<file path="src/rtl/store_buffer.sv">
// Word-granular store buffer between MEM stage and data memory: FIFO queue of
// committed stores, one drain per idle memory cycle, youngest-match load forwarding.
module store_buffer #(
    parameter int DEPTH = 4,
    parameter int CNT_W = $clog2(DEPTH) + 1
) (
    input  logic             clk,
    input  logic             reset,
    input  logic             iStValid,
    input  logic [31:0]      iStAddr,
    input  logic [31:0]      iStData,
    input  logic [31:0]      iStPC,
    output logic             oStReady,
    input  logic [31:0]      iLdAddr,
    output logic             oFwdHit,
    output logic [31:0]      oFwdData,
    input  logic             iMemBusy,
    output logic             oMemWE,
    output logic [31:0]      oMemAddr,
    output logic [31:0]      oMemWData,
    output logic [31:0]      oMemPC,
    output logic [CNT_W-1:0] oCount,
    output logic             oEmpty
);
    localparam int PTR_W = $clog2(DEPTH);

    logic [29:0]      entryAddr [DEPTH];
    logic [31:0]      entryData [DEPTH];
    logic [31:0]      entryPc   [DEPTH];
    logic [DEPTH-1:0] entryValid;
    logic [PTR_W-1:0] headPtr;
    logic [PTR_W-1:0] tailPtr;
    logic [CNT_W-1:0] countReg;
    logic [PTR_W-1:0] ageIdx;
    logic             push;
    logic             drain;
    logic             unusedLowBits;

    // Byte offsets are irrelevant for a word-granular buffer.
    assign unusedLowBits = ^{iStAddr[1:0], iLdAddr[1:0]};

    assign oStReady  = countReg < CNT_W'(DEPTH);
    assign oEmpty    = countReg == '0;
    assign oCount    = countReg;
    assign push      = iStValid && oStReady;
    assign drain     = !oEmpty && !iMemBusy;

    assign oMemWE    = drain;
    assign oMemAddr  = {entryAddr[headPtr], 2'b00};
    assign oMemWData = entryData[headPtr];
    assign oMemPC    = entryPc[headPtr];

    // Walk from oldest (head) to youngest so the last match found wins.
    always_comb begin
        oFwdHit  = 1'b0;
        oFwdData = '0;
        ageIdx   = headPtr;
        for (int i = 0; i < DEPTH; i++) begin
            ageIdx = headPtr + PTR_W'(i);
            if (entryValid[ageIdx] && (entryAddr[ageIdx] == iLdAddr[31:2])) begin
                oFwdHit  = 1'b1;
                oFwdData = entryData[ageIdx];
            end
        end
    end

    always_ff @(posedge clk or posedge reset) begin
        if (reset) begin
            headPtr    <= '0;
            tailPtr    <= '0;
            countReg   <= '0;
            entryValid <= '0;
            for (int i = 0; i < DEPTH; i++) begin
                entryAddr[i] <= '0;
                entryData[i] <= '0;
                entryPc[i]   <= '0;
            end
        end else begin
            if (push) begin
                entryAddr[tailPtr]  <= iStAddr[31:2];
                entryData[tailPtr]  <= iStData;
                entryPc[tailPtr]    <= iStPC;
                entryValid[tailPtr] <= 1'b1;
                tailPtr             <= tailPtr + PTR_W'(1);
            end
            // Push never targets the head slot here: that needs empty (no drain) or full (no push).
            if (drain) begin
                entryValid[headPtr] <= 1'b0;
                headPtr             <= headPtr + PTR_W'(1);
            end
            case ({push, drain})
                2'b10:   countReg <= countReg + CNT_W'(1);
                2'b01:   countReg <= countReg - CNT_W'(1);
                default: countReg <= countReg;
            endcase
        end
    end
endmodule

</file>
<file path="config.mk">
export PLATFORM = asap7
export DESIGN_NAME = store_buffer
export DESIGN_NICKNAME = d
export VERILOG_FILES = /design/src/rtl/store_buffer.sv
export SDC_FILE = /design/constraint.sdc
export NUM_CORES = 1
export LEC_CHECK = 0
export BUFFER_PORTS_ARGS = -buffer_cell BUFx2_ASAP7_75t_R
export CELL_PAD_IN_SITES_DETAIL_PLACEMENT = 0
export CELL_PAD_IN_SITES_GLOBAL_PLACEMENT = 1
export CORE_MARGIN = 0.5
export CORE_UTILIZATION = 41
export CORNER = TC
export DETAILED_ROUTE_END_ITERATION = 7
export GPL_TIMING_DRIVEN = 0
export PLACE_DENSITY = 0.75
export SLEW_MARGIN = 20
export SYNTH_ARGS = -nofsm -noshare
export SYNTH_HDL_FRONTEND = slang
export SYNTH_SLANG_ARGS = --single-unit
</file>
<file path="constraint.sdc">
# times in ps, capacitances in fF
create_clock -name clk -period 1220 [get_ports clk]
set_clock_uncertainty 15 [all_clocks]
set_input_delay 183 -clock clk [delete_from_list [all_inputs] [get_ports clk]]
set_output_delay 183 -clock clk [all_outputs]
set_load 2 [all_outputs]
</file>
# --- After elaboration in Yosys (flattened, before gate mapping) ---
# Index checks and enable logic that the tools add are counted.
word_totals:
  register_bits: 387
  output_inout_bits: 135
op_classes:
  add_sub_neg: 6
  order_cmp: 14
  n_eq_ne: 6
  muxes: 57
  n_bitwise: 8
  n_reduce_logical: 13
ops:
  columns: ["operator", "n"]
  rows:
  - ["two-way mux 32 bit", 15]
  - ["binary-select mux 32 bit (select 2 bit)", 5]
  - ["two-way mux 30 bit", 9]
  - ["bitwise mux 128 bit", 2]
  - ["binary-select mux 30 bit (select 2 bit)", 4]
  - ["bitwise mux 120 bit", 1]
  - ["equality test 30 bit", 4]
  - ["demux 32 bit (select 2 bit)", 1]
  - ["demux 30 bit (select 2 bit)", 1]
  - [">= comparator 3 bit (second input constant)", 5]
  - ["less-than comparator 2 x 3 -> 1 bit (second input constant)", 5]
  - ["inverter 2 -> 3 bit", 5]
  - ["two-way mux 1 bit", 10]
  - ["logical AND 1 bit", 9]
  - ["binary-select mux 1 bit (select 2 bit)", 4]
  - ["two-way mux 4 bit", 2]
  - ["one-hot mux 3 bit (2 select lines)", 1]
  - ["adder 2 x 1 -> 2 bit (second input constant)", 2]
  - ["adder 2 bit (second input constant)", 2]
  - ["AND 4 bit", 1]
  - ["demux 1 bit (select 2 bit)", 2]
  - [">= comparator 2 x 1 -> 1 bit (second input constant)", 2]
  - ["inverter 4 bit", 1]
  - ["OR 4 bit", 1]
  - ["9 further kinds", 10]

# --- Depth between registers and ports, before layout ---
# Gate-level depths: netlist of run 1.
depth:
  word_depth: 10
  mapped_depth: 15
  ltp_nobuf: 9

# --- Worst setup path after synthesis of run 1 ---
# Ideal clock, no wire load.
synth_path:
  kind: "input -> output"
  startpoint: "in iLdAddr[10]"
  endpoint: "out oFwdData[30]"
  arrival_ps: 540.8
  required_time_ps: 1022.0
  slack_ps: 481.2
  path_stages: 12
  n_path_buf: 3
  cell_sequence: "BUFx2 > NOR2x1 > OA211x2 > AO21x1 > OR5x1 > OR4x1 > OR4x1 > OA33x2 > BUFx6f > BUFx12f > OA221x2 > AOI221x1"
synth_via:
  elab_chain_len: 6
  word_cells_on_any_way: 12
  cone_classes: "eq/ne (4); mux (4); reduce/logical (4)"
synth_lines:
  columns: ["element", "line_no", "rtl"]
  rows:
  - ["start, declared", "14", "input logic [31:0] iLdAddr,"]
  - ["equality test 30 bit", "60", "if (entryValid[ageIdx] && (entryAddr[ageIdx] == iLdAddr[31:2])) begin"]
  - ["logical AND 1 bit", "60", null]
  - ["two-way mux 32 bit (3 in a row)", "60", null]
  - ["two-way mux 32 bit (*)", "60", null]
  - ["end, declared", "16", "output logic [31:0] oFwdData,"]
# Mark *: on every way between the ends. The rest lies on a longest branch, timed or not.

# --- Worst setup path in the final report of run 1 ---
layout_path:
  startpoint: "reg headPtr[1]"
  endpoint: "out oFwdData[26]"
layout_via:
  elab_chain_len: 10
  word_cells_on_any_way: 51
  cone_classes: "add/sub (3); eq/ne (4); mux (36); bitwise (4); reduce/logical (4)"
layout_lines:
  columns: ["element", "line_no", "rtl"]
  rows:
  - ["start, declared", "31", "logic [PTR_W-1:0] headPtr;"]
  - ["start signal, assigned", "89", "headPtr <= headPtr + PTR_W'(1);"]
  - ["adder 2 x 1 -> 2 bit / inverter 2 -> 3 bit (equally long branches)", "59, 60, 62", null]
  - ["inverter 2 -> 3 bit (not written as such) / binary-select mux 30 bit (select 2 bit) (equally long branches)", "60, 62", null]
  - ["binary-select mux 30 bit (select 2 bit) / two-way mux 30 bit (equally long branches)", "60", null]
  - ["two-way mux 30 bit (not written as such)", "60", null]
  - ["two-way mux 30 bit (not written as such) / equality test 30 bit (equally long branches)", "60", null]
  - ["equality test 30 bit / logical AND 1 bit (equally long branches)", "60", null]
  - ["logical AND 1 bit / two-way mux 32 bit (equally long branches)", "60", null]
  - ["two-way mux 32 bit (2 in a row)", "60", null]
  - ["two-way mux 32 bit (*)", "60", null]
# Mark *: on every way between the ends. The rest lies on a longest branch, timed or not. The select of a mux whose other input is x is not followed.

==> out/metrics.yaml, run 1 <==
path_class: "reg -> out"
synth-seq-cells: 387
root_buffer: "BUFx8"
critPathMaxStageDelay_ps: 66
multi_input_area_um2: 239
n_fill_cell: 5550
cts_setup_buffers: 0
netlist_top_cells_area: "DFFASRHQNx1 35%, OA21x2 13%, NAND2x1 11%"
grt-ovfl-total: 0
io_buffers: 248
dp_hpwl_mm: 10.9
wl_per_cell_um: 3.52
netlist_area_um2: 416
worst_slew_pin_slew_ps: 166
fin_tns_setup_ps: 0
syn2layout_area_growth_pct: 13.5
rows: 117
synth_area_leader_cell: "DFFASRHQNx1"
fin_ws_ps: 329
initial_core_util: 0.414
async_flop_share: 1.00
status: "finished clean"
path_clk_slew_ps: 17
drt_first_pass_iters: 6
routed_wirelength_mm: 14.6
grt_pass1_vias: 29400
final_cell_area_um2: 472
initialDrtViolationCount: 836
final_antenna_net_count: 0
dr_wl_m3_mm: 6.54
critPathCaptureType: "output port"
ir_drop_mv: 2.01
globalplace.congestion: 0.767
ff2ff_setup_slack_ps: 683
grt_pass1_wl_mm: 20.1
ys_seq_area_frac: 0.353
finalPower_mw: 3.38
fp.dieArea_um2: 1080
num_vias: 35100
clock_sinks: 387
syn_avg_cell_area_um2: 0.132
tritoncts: "built"
cts_hold_buf: 0
yosys.area.top_type_share: 0.353
dieWidth_um: 32.9
final_max_slew_viol_count: 0
hold_class: "reg -> reg"
rsz0062_at_grt: "false"
crit_family: "buffers and inverters"
track_usage: 0.157
avgViaCountPerCell: 8.49
cp-start-kind: "flip-flop"
yosys_warnings: 1
synth_most_common_cell: "NAND2x1"
cap_violations: 0
finalSetupViolCount: 0
pre_cts_ws_ps: 398
wl_m4_mm: 2.10
fmax_mhz: 1120
path_cells: "INVx1, BUFx2, BUFx2, BUFx2, BUFx2, OAI22x1, OR4x1, OR4x1, AO211x2, BUFx3, OA221x2, AOI221x1, BUFx2"
drcViolationCount: 0
hold_viol_final: 0
path_max_fanout: 10
syn_inst: 3155
fp.dieH_um: 32.9
period_needed_ps: 891
path_buf_inv: 7
crit_required_ps: 1022
slew_headroom: 0.483
ys_top_cells_by_count: "542 x NAND2x1, 529 x OA21x2, 387 x DFFASRHQNx1, 335 x AO21x1, 226 x BUFx2"
synth_flop_cell: "DFFASRHQNx1"
arrival_ps: 693
numCtsBuffers: 25
ff_latch_area_um2: 147
path_common_cell: "BUFx2"
nNetsFinal: 3954
cts.repair.resized: 0
fin_crit_sh: 0.730
cts_max_path_buffers: 3
drive_gt1_frac: 0.410
power.leakage_nw: 343
antennaDiodeCount: 0
slowest_stage: "DFFASRHQNx1"
place_area_um2: 462
drt-m2-wl_mm: 5.36
ys_types: 45
io_pins: 267
clkLatencyLatePin_ps: 100
core_um2: 1000
htree_levels: 1
p_per_area_nw_per_um2: 7160
grt_max_degree: 77
-- final timing paths --
path / startpoint / to / cells past startpoint
max reg2reg: headPtr[1] / entryValid[1] / 10
min in group asynchronous: reset / entryPc[89] / 2
max: headPtr[1] / oFwdData[26] / 13
min: entryValid[1] / entryValid[1] / 1
max in group asynchronous: reset / entryAddr[104] / 5
min reg2reg: entryValid[1] / entryValid[1] / 1
-- through the flow --
step,util,cells,hold slack (ps)
floorplan,-,3542,43.1
CTS,0.470,4132,47.3
global route,0.470,4132,50.5
detailed placement,0.460,4088,47.7
finish,0.470,4132,48.6
global placement,0.457,4083,46.6
-- metal layers --
layer / up-vias / share of wire / GRT usage
M1: 11800 / - / -
M2: 19700 / 0.37 / 0.382
M3: 3159 / 0.45 / 0.297
M4: 419 / 0.14 / 0.0614
M5: 23 / 0.036 / 0.0336
M6: 5 / 0.0019 / 0.000525
M7: - / 0.00041 / 0.000671
-- power by group --
part	internal (mW)	switching [mW]
Combinational	1.07	1.16
Clock	0.159	0.146
Sequential	0.662	0.178
Total	1.89	1.49
-- registers in the layout, indices dropped and copies added, names as in the netlist --
| register | count |
|---|---|
| entryData | 128 |
| entryPc | 128 |
| entryAddr | 120 |
| entryValid | 4 |
| oCount | 3 |
| headPtr | 2 |
| tailPtr | 2 |
-- layout make-up --
| class | count | area share |
|---|---|---|
| Multi-Input combinational cell | 2326 | 0.507 |
| Sequential cell | 387 | 0.311 |
| Buffer | 271 | 0.0479 |
| Timing Repair Buffer | 253 | 0.0429 |
| Tie cell | 389 | 0.0360 |
| Clock buffer | 36 | 0.0192 |
| Tap cell | 293 | 0.0181 |
| Inverter | 169 | 0.0160 |
| Clock inverter | 8 | 0.00266 |
-- cells in the final DEF (no fill, tap or decap), types with 25 or more instances in the layout --
master,synthesis,layout
NOR2x1,96,96
AO21x1,335,335
AO32x1,25,25
OA221x2,32,32
XNOR2x2,59,59
DFFASRHQNx1,387,387
OAI21x1,59,59
OR4x1,26,26
NAND2x1,542,542
OR2x2,51,51
AOI21x1,56,56
OR3x1,27,27
TIEHIx1,1,387
OA211x2,75,75
AOI221x1,37,37
BUFx2,226,479
AND2x2,225,225
INVx1,168,167
OA21x2,529,529
-- cell families (layout without fill, tap and decap cells) --
family,count (synthesis),after routing,synth area share
buffers and inverters,440,737,0.0722
other,2,389,0.000210
flip-flops,387,387,0.353
AO/OA/AOI/OAI,1245,1245,0.332
AND/OR/NAND/NOR,1011,1011,0.216
XOR/XNOR,70,70,0.0271
(Power assumes the default switching activity.)
==> run 2, diff against run 1 <==
--- a/config.mk
+++ b/config.mk
@@ -13,7 +13,7 @@
 export CORNER = TC
 export DETAILED_ROUTE_END_ITERATION = 7
 export GPL_TIMING_DRIVEN = 0
-export PLACE_DENSITY = 0.75
+export PLACE_DENSITY = 0.73
 export SLEW_MARGIN = 20
 export SYNTH_ARGS = -nofsm -noshare
 export SYNTH_HDL_FRONTEND = slang
==> constraint.sdc (replaced) <==
# times in ps, capacitances in fF
create_clock -name clk -period 875 [get_ports clk]
set_clock_uncertainty 15 [all_clocks]
set_input_delay 131.25 -clock clk [delete_from_list [all_inputs] [get_ports clk]]
set_output_delay 131.25 -clock clk [all_outputs]
set_load 2 [all_outputs]
==> out/metrics.yaml, run 2 (synthesized netlist as in run 1, its figures left out) <==
status: "finished clean"
final_max_slew_viol_count: 0
hold_viol_final: 0
tritoncts: "built"
fp.dieH_um: 32.9
fp.dieArea_um2: 1080
period_needed_ps: 836
power.leakage_nw: 344
initialDrtViolationCount: 782
arrival_ps: 690
slew_headroom: 0.478
clkLatencyLatePin_ps: 103
p_per_area_nw_per_um2: 10000
cap_violations: 0
numCtsBuffers: 25
fin_crit_sh: 0.956
drive_gt1_frac: 0.410
cts_hold_buf: 0
rsz0062_at_grt: "false"
cts_max_path_buffers: 3
path_class: "reg -> out"
grt-ovfl-total: 0
htree_levels: 1
cts.repair.resized: 0
antennaDiodeCount: 0
dieWidth_um: 32.9
core_um2: 1000
path_common_cell: "BUFx2"
reg_top3: "entryData (128), entryPc (128), entryAddr (120)"
root_buffer: "BUFx8"
drt-m2-wl_mm: 5.44
whs_ps: 24.1
syn2layout_area_growth_pct: 13.6
ff_latch_area_um2: 147
fmax_mhz: 1200
cts_setup_buffers: 0
dp_hpwl_mm: 10.8
multi_input_area_um2: 239
final_common_cell: "NAND2x1"
path_max_fanout: 10
final_antenna_net_count: 0
wl_per_cell_um: 3.53
final_cell_area_um2: 473
critPathMaxStageDelay_ps: 63
critPathCaptureType: "output port"
globalplace.congestion: 0.755
path_cells: "BUFx3, BUFx2, BUFx2, OA211x2, OR3x1, AOI22x1, OA211x2, AND4x1, NAND2x1, BUFx2, OA221x2, AOI221x1, BUFx2"
fin_ws_ps: 38.8
path_clk_slew_ps: 17
grt_pass1_vias: 29300
place_area_um2: 462
cp-start-kind: "flip-flop"
grt_pass1_wl_mm: 20.0
grt_max_degree: 81
finalSetupViolCount: 0
dr_wl_m3_mm: 6.56
crit_required_ps: 729
ir_drop_mv: 2.81
highest_layer: "M6"
pre_cts_ws_ps: 148
avgViaCountPerCell: 8.54
rows: 117
layout.cells.most_common_list: "542 x NAND2x1, 529 x OA21x2, 477 x BUFx2, 387 x DFFASRHQNx1, 387 x TIEHIx1"
hold_class: "in -> async"
track_usage: 0.157
wl_m4_mm: 2.03
io_buffers: 248
num_vias: 35300
nNetsFinal: 3954
worst_slew_pin_slew_ps: 167
slowest_stage: "DFFASRHQNx1"
routed_wirelength_mm: 14.6
drt_first_pass_iters: 5
n_fill_cell: 5655
io_pins: 267
clock_sinks: 387
drcViolationCount: 0
initial_core_util: 0.414
-- run 2: critical path, delay by kind of cell, from the launching register on --
family                 cells  cell delay, ps
buffers and inverters      5             202
AO/OA/AOI/OAI              5             181
AND/OR/NAND/NOR            3             116
flip-flops                 1              63
-- run 2: final timing paths --
kind                               start              to  slack (ps)  cells after the start
setup / recovery              headPtr[1]    oFwdData[20]          39                     13
hold / removal                     reset     entryPc[89]          24                      2
setup reg to reg              headPtr[1]   entryValid[1]         336                     10
hold reg to reg            entryValid[1]   entryValid[1]          48                      1
max in group asynchronous          reset   entryAddr[13]         588                      5
min in group clk             iStAddr[23]  entryAddr[111]          37                      2
-- run 2: metal layers --
layer,up-vias,GRT usage
M6,0,0
M4,395,0.0620
M1,11800,-
M2,20100,0.381
M3,3077,0.295
M7,-,0
M5,14,0.0358
-- run 2: power breakdown --
group          total, mW  internal [mW]  switching (mW)  leakage [nW]
clock              0.437          0.234           0.203          15.8
combinational       3.12           1.50            1.62           255
sequential          1.17          0.923           0.247          73.8
total               4.73           2.65            2.07           344
-- run 2: final cells by class --
type	instances	share of cell area
multi-input combinational	2326	0.506
timing repair buffer	253	0.0429
tap	293	0.0181
tie	389	0.0360
clock inverter	6	0.00241
clock buffer	38	0.0204
inverter	169	0.0159
sequential	387	0.310
buffer	271	0.0478
-- run 2: per-stage QoR --
stage | cells | utilization | setup TNS [ps] | total power, mW
after floorplan | 3542 | - | 0 | 3.60
after global placement | 4083 | 0.457 | -3287 | 4.24
after detailed placement | 4088 | 0.460 | 0 | 4.24
after CTS | 4132 | 0.470 | 0 | 4.68
after global routing | 4132 | 0.470 | 0 | 4.84
final | 4132 | 0.470 | 0 | 4.73
==> run 3, diff against run 2 <==
--- a/config.mk
+++ b/config.mk
@@ -11,6 +11,7 @@
 export CORE_MARGIN = 0.5
 export CORE_UTILIZATION = 41
 export CORNER = TC
+export CTS_BUF_LIST = BUFx8_ASAP7_75t_R
 export DETAILED_ROUTE_END_ITERATION = 7
 export GPL_TIMING_DRIVEN = 0
 export PLACE_DENSITY = 0.73
==> out/metrics.yaml, run 3 (synthesized netlist as in run 1, its figures left out) <==
instances_no_fill: 4181
switching_power_mw: 2.08
drt-m2-wl_mm: 5.46
path_class: "reg -> out"
wl_per_cell_um: 3.51
syn2layout_area_growth_pct: 14.1
wl_m4_mm: 2.06
combPwrFrac: 0.658
path_common_cell: "BUFx2"
p_per_area_nw_per_um2: 10000
final_common_cell: "NAND2x1"
period_needed_ps: 824
cap_violations: 0
globalplace.congestion: 0.755
final_antenna_net_count: 0
power.share.clock: 0.095
clkLatencyLatePin_ps: 94
dieWidth_um: 32.9
critPathMaxStageDelay_ps: 63
rsz0062_at_grt: "false"
arrival_ps: 678
slew_headroom: 0.491
slowest_stage: "DFFASRHQNx1"
ir_drop_mv: 2.80
switching_share: 0.438
fin_crit_sh: 0.942
io_pins: 267
grt-ovfl-total: 0
path_clk_slew_ps: 16
initialDrtViolationCount: 793
critPathCaptureType: "output port"
crit_required_ps: 729
initial_core_util: 0.414
rows: 117
drt_first_pass_iters: 4
grt_pass1_vias: 29600
startpoint: "headPtr[1]"
fp.dieH_um: 32.9
htree_levels: 2
antennaDiodeCount: 0
placed_cells: 4088
num_vias: 35500
p_int_mw: 2.66
routed_wirelength_mm: 14.7
r2r_start: "headPtr[1]"
cts_hold_buf: 0
path_max_fanout: 10
power.leakage_nw: 344
path_cells: "BUFx3, BUFx2, BUFx2, OA211x2, OR3x1, AOI22x1, OA211x2, AND4x1, NAND2x1, BUFx2, OA221x2, AOI221x1, BUFx2"
fmax_mhz: 1210
pwr-share-seq: 0.247
track_usage: 0.159
core_um2: 1000
hold_class: "in -> async"
drive_gt1_frac: 0.412
nNetsFinal: 3980
grt_pass1_wl_mm: 20.1
whs_ps: 37.8
cts.repair.resized: 0
dr_wl_m3_mm: 6.57
cts_setup_buffers: 0
hold_viol_final: 0
dp_hpwl_mm: 10.8
highest_layer: "M7"
cp-start-kind: "flip-flop"
tritoncts: "built"
worst_slew_pin_slew_ps: 163
reg_top3: "entryData (128), entryPc (128), entryAddr (120)"
root_buffer: "BUFx8"
n_fill_cell: 5688
avgViaCountPerCell: 8.49
drcViolationCount: 0
finalSetupViolCount: 0
grt_max_degree: 81
io_buffers: 248
cts_max_path_buffers: 3
status: "finished clean"
numCtsBuffers: 51
clock_sinks: 387
fp.dieArea_um2: 1080
fin_tns_setup_ps: 0
layout.cells.most_common_list: "542 x NAND2x1, 529 x OA21x2, 474 x BUFx2, 387 x DFFASRHQNx1, 387 x TIEHIx1"
final_max_slew_viol_count: 0
-- run 3: changes by cell type in the layout (fill, tap and decap cells not counted) --
cell	change
BUFx8	+51
INVx6	+1
CKINVDCx16	-1
CKINVDCx5p33	-1
INVx3	-1
BUFx10	-3
INVx2	+9
INVx8	-1
BUFx16f	-22
CKINVDCx6p67	+1
INVx1	+19
BUFx2	-3
-- run 3: final cells by class --
type	instances	area, µm²	area share
repair buffers	253	20.3	0.0427
flip-flops and latches	387	147	0.309
multi-input cells	2326	239	0.504
tie cells	389	17.0	0.0359
clock inverters	32	1.98	0.00418
plain buffers	271	22.6	0.0476
inverters	169	7.54	0.0159
well taps	293	8.54	0.0180
clock buffers	61	10.7	0.0225
-- run 3: per-layer routing --
layer,up-vias,GRT usage
M6,4,0.0000584
M4,453,0.0640
M5,16,0.0391
M1,11800,-
M3,3126,0.296
M7,-,0.00114
M2,20100,0.382
-- run 3: final timing paths --
kind	endpoint	slack, ps	depth (start not counted)
max in group asynchronous	entryAddr[72]	578	5
setup / recovery	oFwdData[20]	51	13
setup reg to reg	entryValid[1]	339	10
hold reg to reg	entryValid[1]	49	1
hold / removal	entryPc[90]	38	2
min in group clk	entryPc[98]	48	2
-- run 3: worst max-delay path, delay by kind of cell, from the launching register on --
family                 cells  cell delay (ps)
buffers and inverters      5              204
AOI/OAI and AO/OA          5              179
and+or+nand+nor            3              115
DFF                        1               63
-- run 3: power groups by stage --
stage          Sequential (mW)  Combinational [mW]  Clock (mW)
4_1_cts                   1.17                3.07       0.452
2_1_floorplan             1.15                2.45           0
5_1_grt                   1.19                3.20       0.473
3_3_place_gp              1.19                3.05           0
3_5_place_dp              1.18                3.06           0
6_report                  1.17                3.12       0.449
-- run 3: per-stage QoR --
stage	instance area (µm²)	util	power, mW	worst slack [ps]
final	475	0.472	4.74	50.6
after global routing	475	0.472	4.86	35.8
after CTS	475	0.472	4.69	56.1
after detailed placement	462	0.460	4.24	148
after global placement	460	0.457	4.24	-37.5
after floorplan	433	-	3.60	198
